<file path="config.mk">
export PLATFORM = asap7
export DESIGN_NAME = odd_even_sorter
export DESIGN_NICKNAME = d
export VERILOG_FILES = /design/src/rtl/odd_even_sorter.sv
export SDC_FILE = /design/constraint.sdc
export NUM_CORES = 1
export LEC_CHECK = 0
export BUFFER_PORTS_ARGS = -buffer_cell BUFx3_ASAP7_75t_R
export CORE_MARGIN = 3
export CORE_UTILIZATION = 45
export CORNER = TC
export DETAILED_ROUTE_END_ITERATION = 8
export HOLD_SLACK_MARGIN = 12.0
export PLACE_DENSITY = 0.68
export SYNTH_ARGS = -nofsm -noshare
export SYNTH_HDL_FRONTEND = slang
export SYNTH_SLANG_ARGS = --single-unit
</file>
<file path="constraint.sdc">
# times in ps, capacitances in fF
create_clock -name clk -period 883 [get_ports clk]
set_clock_uncertainty 15 [all_clocks]
set_input_delay 176.6 -clock clk [delete_from_list [all_inputs] [get_ports clk]]
set_output_delay 176.6 -clock clk [all_outputs]
set_load 3 [all_outputs]
</file>
<file path="src/rtl/odd_even_sorter.sv">
// Odd-even transposition sorter.
// Sorts N lanes of W bits over N compare-exchange phases, one phase per clock.
// A valid/ready handshake on each side; the result is held in DONE until the
// consumer takes it.

// Compare for one adjacent pair: swap is asserted when lo/hi are out of order.
module oe_cmp #(
   parameter int W       = 8,
   parameter bit SIGNED  = 1'b1,
   parameter bit DESCEND = 1'b0
) (
   input  logic [W-1:0] lo,
   input  logic [W-1:0] hi,
   output logic         swap
);

   logic gt;
   logic lt;

   generate
      if (SIGNED) begin : g_signed
         assign gt = $signed(lo) > $signed(hi);
         assign lt = $signed(lo) < $signed(hi);
      end else begin : g_unsigned
         assign gt = lo > hi;
         assign lt = lo < hi;
      end
   endgenerate

   // Equal values never swap, because both gt and lt are then low.
   assign swap = DESCEND ? lt : gt;

endmodule

// One lane's next value.
// The lane takes its upper neighbour, its lower neighbour, or keeps itself.
// The two take flags are never both set, because active pairs of a phase never
// overlap.
module oe_lane #(
   parameter int W = 8
) (
   input  logic [W-1:0] self_val,
   input  logic [W-1:0] up_val,
   input  logic [W-1:0] dn_val,
   input  logic         take_up,
   input  logic         take_dn,
   output logic [W-1:0] nxt_val
);

   // Select the new lane value for this phase.
   always_comb begin
      nxt_val = self_val;
      if (take_up)      nxt_val = up_val;
      else if (take_dn) nxt_val = dn_val;
   end

endmodule

module odd_even_sorter #(
   parameter int N       = 4,
   parameter int W       = 8,
   parameter bit SIGNED  = 1'b1,
   parameter bit DESCEND = 1'b0
) (
   input  logic           clk,
   input  logic           rst,
   input  logic           in_valid,
   output logic           in_ready,
   input  logic [N*W-1:0] in_data,
   output logic           out_valid,
   input  logic           out_ready,
   output logic [N*W-1:0] out_data,
   output logic           busy
);

   // One extra bit so the counter can reach N without wrapping.
   localparam int PW = $clog2(N) + 1;

   typedef enum logic [1:0] {IDLE, SORT, DONE} state_t;

   state_t              state;
   logic [PW-1:0]       phase;
   logic [N-1:0][W-1:0] arr;
   logic [N-1:0][W-1:0] nxt;
   logic [N-2:0]        swap;   // pair (k,k+1) is out of order
   logic [N-2:0]        act;    // pair (k,k+1) takes part in this phase
   logic [N-1:0]        take_up;
   logic [N-1:0]        take_dn;
   logic [N-1:0][W-1:0] up_val;
   logic [N-1:0][W-1:0] dn_val;

   // Pair comparators.
   // Even phases pair from lane 0; odd phases pair from lane 1.
   genvar k;
   generate
      for (k = 0; k < N-1; k++) begin : g_pair
         oe_cmp #(.W(W), .SIGNED(SIGNED), .DESCEND(DESCEND)) u_cmp (
            .lo   (arr[k]),
            .hi   (arr[k+1]),
            .swap (swap[k])
         );
         assign act[k] = (phase[0] == 1'(k % 2));
      end
   endgenerate

   // Neighbour wiring.
   // The end lanes have no partner on one side and are tied to hold.
   // An unpaired lane (N odd) simply sees both take flags low.
   genvar i;
   generate
      for (i = 0; i < N; i++) begin : g_lane
         if (i < N-1) begin : g_up
            assign take_up[i] = act[i] & swap[i];
            assign up_val[i]  = arr[i+1];
         end else begin : g_up_tie
            assign take_up[i] = 1'b0;
            assign up_val[i]  = arr[i];
         end
         if (i > 0) begin : g_dn
            assign take_dn[i] = act[i-1] & swap[i-1];
            assign dn_val[i]  = arr[i-1];
         end else begin : g_dn_tie
            assign take_dn[i] = 1'b0;
            assign dn_val[i]  = arr[i];
         end
         oe_lane #(.W(W)) u_lane (
            .self_val (arr[i]),
            .up_val   (up_val[i]),
            .dn_val   (dn_val[i]),
            .take_up  (take_up[i]),
            .take_dn  (take_dn[i]),
            .nxt_val  (nxt[i])
         );
      end
   endgenerate

   // out_data is driven straight from the working array.
   // It is therefore stable for as long as the FSM stays in DONE.
   assign out_data = arr;

   // Control FSM.
   // Handshake and status outputs are registered alongside the state.
   always_ff @(posedge clk or posedge rst) begin
      if (rst) begin
         state     <= IDLE;
         arr       <= '0;
         phase     <= '0;
         in_ready  <= 1'b1;
         out_valid <= 1'b0;
         busy      <= 1'b0;
      end else begin
         case (state)
            IDLE: begin
               if (in_valid) begin
                  arr      <= in_data;
                  phase    <= '0;
                  state    <= SORT;
                  in_ready <= 1'b0;
                  busy     <= 1'b1;
               end
            end
            SORT: begin
               arr   <= nxt;
               phase <= phase + 1'b1;
               if (phase == PW'(N-1)) begin
                  state     <= DONE;
                  busy      <= 1'b0;
                  out_valid <= 1'b1;
               end
            end
            DONE: begin
               // in_ready stays low here, so a reload can only happen after
               // the FSM is back in IDLE.
               if (out_ready) begin
                  state     <= IDLE;
                  out_valid <= 1'b0;
                  in_ready  <= 1'b1;
               end
            end
            default: begin
               state     <= IDLE;
               in_ready  <= 1'b1;
               out_valid <= 1'b0;
               busy      <= 1'b0;
            end
         endcase
      end
   end

endmodule

</file>
==> out/metrics.csv, run 1 <==
metric;value;unit
rrSetupSlack;404;ps
fillers;573;
crit_fanout;18;
clk_latency;57;ps
gp_congestion;0.559;
setup_violations;0;
status;finished clean;
port_buffers;70;
arrival;503;ps
yosysWarnings;1;
track_usage;5.66;%
cpPeakStageDelay;101;ps
syn2layout_area_growth;18.2;%
yosysTopAreaCellShare;32.1;%
drt-total-wl;1.27;mm
cts-root-buf;BUFx2;
drt-m2-wl;422;µm
initial_core_util;46.3;%
wl_per_cell;2.41;µm
die_area;264;µm²
final_cells;525;
synth_area_leaders;DFFASRHQNx1, NAND2x1, OA211x2;
hold_path.class;reg -> reg;
clock_path_buffers;2;
rsz0062_at_grt;false;
drive_gt1_share;37.5;%
worst_slew_pin_slew;217;ps
io_pins;71;
slew_headroom;32.2;%
grt_max_degree;41;
cp_num_buf_inv;0;
cts_buffers;5;
avgSynthCellArea;0.132;µm²
synth_common_cells;INVx1, DFFASRHQNx1, NAND2x1, AND3x1, OA211x2;
synth_area;47.2;µm²
dr.pass1.iters;4;
htree_num_levels;2;
via_per_inst;7.31;
grt.overflow.total;0;
route.antenna.remaining_nets;0;
critPathSlowestCell;DFFASRHQNx1;
min_period;479;ps
row_count;37;
grt_first_pass_wirelength;1.90;mm
num-nets-final;486;
ys_seq_area_share;32.1;%
clk_pin_slew;40;ps
cts.sinks;40;
synth.distinct_cells;36;
period_share;54.3;%
cts_tree;done;
postCtsSetupBuffers;0;
worstSetupPathType;reg -> reg;
drv_cap;0;
final_hold_viol_count;0;
synthMostInstantiatedCell;INVx1;
fin_tns_setup;0;ps
path_delay_family;compound AO/OA/AOI/OAI gates;
grt_pass1_vias;3553;
core;102;µm²
ys_seq_elements;40;
m4_length;137;µm
dp_hpwl;982;µm
route.detailed.drc;0;
max_freq;2090;MHz
crit_required;907;ps
slew_viol_final;0;
wl_m3;618;µm
synth_top_cell_by_area;DFFASRHQNx1;
vias;3839;
synth_ff_type;DFFASRHQNx1;
fp.dieW;16.2;µm
drt_iter0_markers;92;
cts_hold_buf;0;
cts_resized;0;
dp_cells;517;
synthArstFlopShare;100;%
path_cells;XNOR2x1 -> AND2x2 -> AND4x1 -> OR4x1 -> AO21x1 -> AOI21x1 -> AO211x2;
cp-start-kind;register;
crit_path_end_kind;register;
n_antenna_cell;0;
synthCells;357;
die_h;16.2;µm
-- worst reg2reg max path, stage delays in order (launching register included) --
cell and delay (ps):
DFFASRHQNx1 101, XNOR2x1 36, AND2x2 26, AND4x1 38, OR4x1 52, AO21x1 73
AOI21x1 69, AO211x2 52
-- cell type report --
type,count,area (µm²),share of cell area [%]
repair buffers,72,6.30,11.3
multi-input cells,240,27.4,49.2
flip-flops and latches,40,15.2,27.2
tie cells,40,1.75,3.14
well taps,74,2.16,3.87
inverters,51,2.30,4.13
clock buffers,8,0.685,1.23
-- routing by layer --
layer | vias up | share of wire [%] | global-route usage (%)
M7 | - | 0 | 0
M6 | 0 | 0 | 0
M5 | 2 | 6.7 | 2.39
M4 | 64 | 11 | 2.46
M3 | 268 | 49 | 11.3
M2 | 2103 | 33 | 11.3
M1 | 1402 | - | -
-- registers in the layout, indices dropped and copies added, names as in the netlist --
| name | count |
|---|---|
| busy | 1 |
| in_ready | 1 |
| out_data | 32 |
| out_valid | 1 |
| phase | 3 |
| state | 2 |
-- placed cells by master, fill, tap and decap left out, drive strengths merged, types with 18 or more instances in the layout --
cell / synthesis / final
BUF: 25 / 80
INV: 51 / 51
DFFASRHQN: 40 / 40
TIEHI: 1 / 40
NAND2: 37 / 37
OA211: 27 / 27
AND3: 27 / 27
OA21: 26 / 26
AOI21: 26 / 26
AO21: 18 / 18
-- path summary, 6_finish.rpt --
| check | end | startpoint | cells past startpoint |
|---|---|---|---|
| worst max-delay path | out_data[12] | out_data[18] | 7 |
| worst min-delay path | busy | busy | 1 |
| worst max register to register | out_data[12] | out_data[18] | 7 |
| worst min register to register | busy | busy | 1 |
| max in group asynchronous | in_ready | rst | 3 |
| min in group asynchronous | out_data[28] | rst | 3 |
-- metrics by stage --
stage	worst slack, ps	util, %	instance area [µm²]	hold WS (ps)
detailed placement	402	54.0	55.1	45.1
finish	404	54.7	55.8	43.0
CTS	412	54.7	55.8	43.5
floorplan	490	-	48.9	42.7
global route	394	54.7	55.8	46.9
global placement	408	54.0	55.1	45.3
-- cell families (layout without fill, tap and decap cells) --
family | count (synthesis) | count (layout) | share of synthesized area, %
flip-flops | 40 | 40 | 32.1
AO/OA/AOI/OAI | 135 | 135 | 35.3
buffers and inverters | 76 | 131 | 9.70
other | 1 | 40 | 0.0926
adder cells (fa/ha/maj) | 3 | 3 | 0.834
AND/OR/NAND/NOR | 88 | 88 | 17.1
XOR/XNOR | 14 | 14 | 4.88
Power of run 1 is left out: the tool's default activity adds up to more than one toggle a clock period on the data nets, which glitch-free logic cannot reach.
==> run 2, diff against run 1 <==
- clock period: 883 -> 471 ps (I/O delays scaled with it)
==> run 2 against run 1 <==
Sequential cell count unchanged; largest cell class unchanged; via count decreased by 0.57%; critical path depth unchanged; critical path type unchanged; first-iteration DRC count increased by 11%; non-clock buffer count increased by 6; hold slack got worse by 4.5 ps; die area unchanged; clock-buffer cell count unchanged; design area increased by 1.4%; routed wire length decreased by 0.47%; final cell count increased by 1.1%; global-route usage about the same; critical endpoint is now out_data[22].
==> out/metrics.csv, run 2 (synthesis gave the netlist of run 1 again) <==
metric;value;unit;change
status;finished clean;;
initial_core_util;46.3;%;unchanged
vias;3817;;-0.57%
route.antenna.remaining_nets;0;;unchanged
cts.sinks;40;;unchanged
clk_latency;55;ps;-2 ps
setup_violations;0;;unchanged
io_pins;71;;unchanged
via_per_inst;7.19;;-1.7%
hold_path.class;in -> reg;;
die_h;16.2;µm;unchanged
grt.overflow.total;0;;unchanged
htree_num_levels;2;;unchanged
period_share;90.2;%;+36 points
rsz0062_at_grt;false;;
path_cells;XOR2x2 -> AO221x1 -> OR4x1 -> NAND3x1 -> OA21x2 -> NAND2x2 -> AOI21x1;;
fin_tns_setup;0;ps;unchanged
drt-m2-wl;414;µm;-1.9%
track_usage;5.68;%;+0.027 points
largest_reg_flops;32;;unchanged
n_antenna_cell;0;;unchanged
hp-start;out_ready;;
dr.max_layer_used;M5;;
clk_pin_slew;37;ps;-2 ps
slew_viol_final;0;;unchanged
m4_length;150;µm;+9.5%
reg2reg_depth;7;;unchanged
final_hold_viol_count;0;;unchanged
postCtsSetupBuffers;0;;unchanged
postLayoutSetupSlackWorst;46.1;ps;-358 ps
syn2layout_area_growth;19.8;%;
core;102;µm²;unchanged
cpPeakStageDelay;97;ps;-4 ps
cts-root-buf;BUFx2;;
cts_tree;done;;
slew_headroom;38.2;%;+6.0 points
route.detailed.drc;0;;unchanged
min_period;425;ps;-54.3 ps
cts_buffers;5;;unchanged
clock_path_buffers;2;;unchanged
crit_path_end_kind;register;;
drt_iter0_markers;102;;+11%
fp.dieW;16.2;µm;unchanged
mostFrequentLayoutCell;BUFx3;;
drv_cap;0;;unchanged
die_area;264;µm²;unchanged
pre_cts_slack;53.7;ps;-349 ps
dp_hpwl;998;µm;+1.6%
rr_startpoint;out_data[19];;
port_buffers;70;;unchanged
final_cell_mix;BUFx3, INVx1, DFFASRHQNx1, TIEHIx1, NAND2x1;;
arrival;447;ps;-56 ps
grt_max_degree;33;;-20%
drive_gt1_share;38.3;%;+0.82 points
rrSetupSlack;46;ps;-358 ps
r2r-end;out_data[22];;
fillers;607;;+5.9%
num-nets-final;492;;+1.2%
critPathSlowestCell;DFFASRHQNx1;;
row_count;37;;unchanged
dr.pass1.iters;4;;unchanged
wl_per_cell;2.37;µm;-1.6%
worstSetupPathType;reg -> reg;;
worst_slew_pin_slew;198;ps;-19.2 ps
min_to;state[1];;
cts_resized;0;;unchanged
crit_fanout;17;;-1
cts_hold_buf;0;;unchanged
wl_m3;606;µm;-1.9%
grt_first_pass_wirelength;1.92;mm;+1.0%
cp-start-kind;register;;
max_freq;2350;MHz;+13%
hold_depth;3;;+2
grt_pass1_vias;3617;;+1.8%
drt-total-wl;1.26;mm;-0.47%
gp_congestion;0.570;;+1.9%
crit_required;493;ps;-414 ps
## run 2: cell count changes in the layout (fill, tap and decap cells not counted)
cell | before | now
BUFx3 | 72 | 78
BUFx10 | 0 | 2
BUFx2 | 7 | 5
## run 2: worst max-delay path by stage
| stage | to | cells past startpoint | startpoint |
|---|---|---|---|
| 2_1_floorplan | out_data[10] | 9 | out_data[14] |
| 3_3_place_gp | out_data[21] | 7 | out_data[19] |
| 3_5_place_dp | out_data[22] | 7 | out_data[19] |
| 4_1_cts | out_data[22] | 7 | out_data[19] |
| 5_1_grt | out_data[21] | 7 | out_data[19] |
| 6_report | out_data[22] | 7 | out_data[19] |
## run 2: worst max-delay path, delay by kind of cell (launching register included)
kind                      cells  cell delay, ps
DFF                           1              97
and+or+nand+nor               3             141
xor gates and xnor gates      1              39
AOI/OAI and AO/OA             3             109
## run 2: stage by stage
| step | area (µm²) | util, % | cells | hold slack [ps] |
|---|---|---|---|---|
| CTS | 56.6 | 55.5 | 531 | 36.0 |
| global placement | 55.6 | 54.6 | 523 | 44.8 |
| global route | 56.6 | 55.5 | 531 | 32.8 |
| floorplan | 48.9 | - | 396 | 42.7 |
| detailed placement | 55.6 | 54.6 | 523 | 45.9 |
| finish | 56.6 | 55.5 | 531 | 38.5 |
## run 2: layer usage
| metal | vias to the layer above | track usage (%) |
|---|---|---|
| M1 | 1414 | - |
| M2 | 2067 | 11.7 |
| M3 | 284 | 11.3 |
| M4 | 52 | 2.28 |
| M5 | 0 | 2.35 |
| M6 | 0 | 0 |
| M7 | - | 0 |
## run 2: layout make-up
type / count / area (µm²) / share of cell area (%)
Multi-Input combinational cell: 240 / 27.4 / 48.5
Tap cell: 74 / 2.16 / 3.81
Sequential cell: 40 / 15.2 / 26.8
Tie cell: 40 / 1.75 / 3.09
Timing Repair Buffer: 78 / 6.82 / 12.1
Clock buffer: 8 / 0.948 / 1.68
Inverter: 51 / 2.30 / 4.07
Power of run 2 is left out for the same reason.
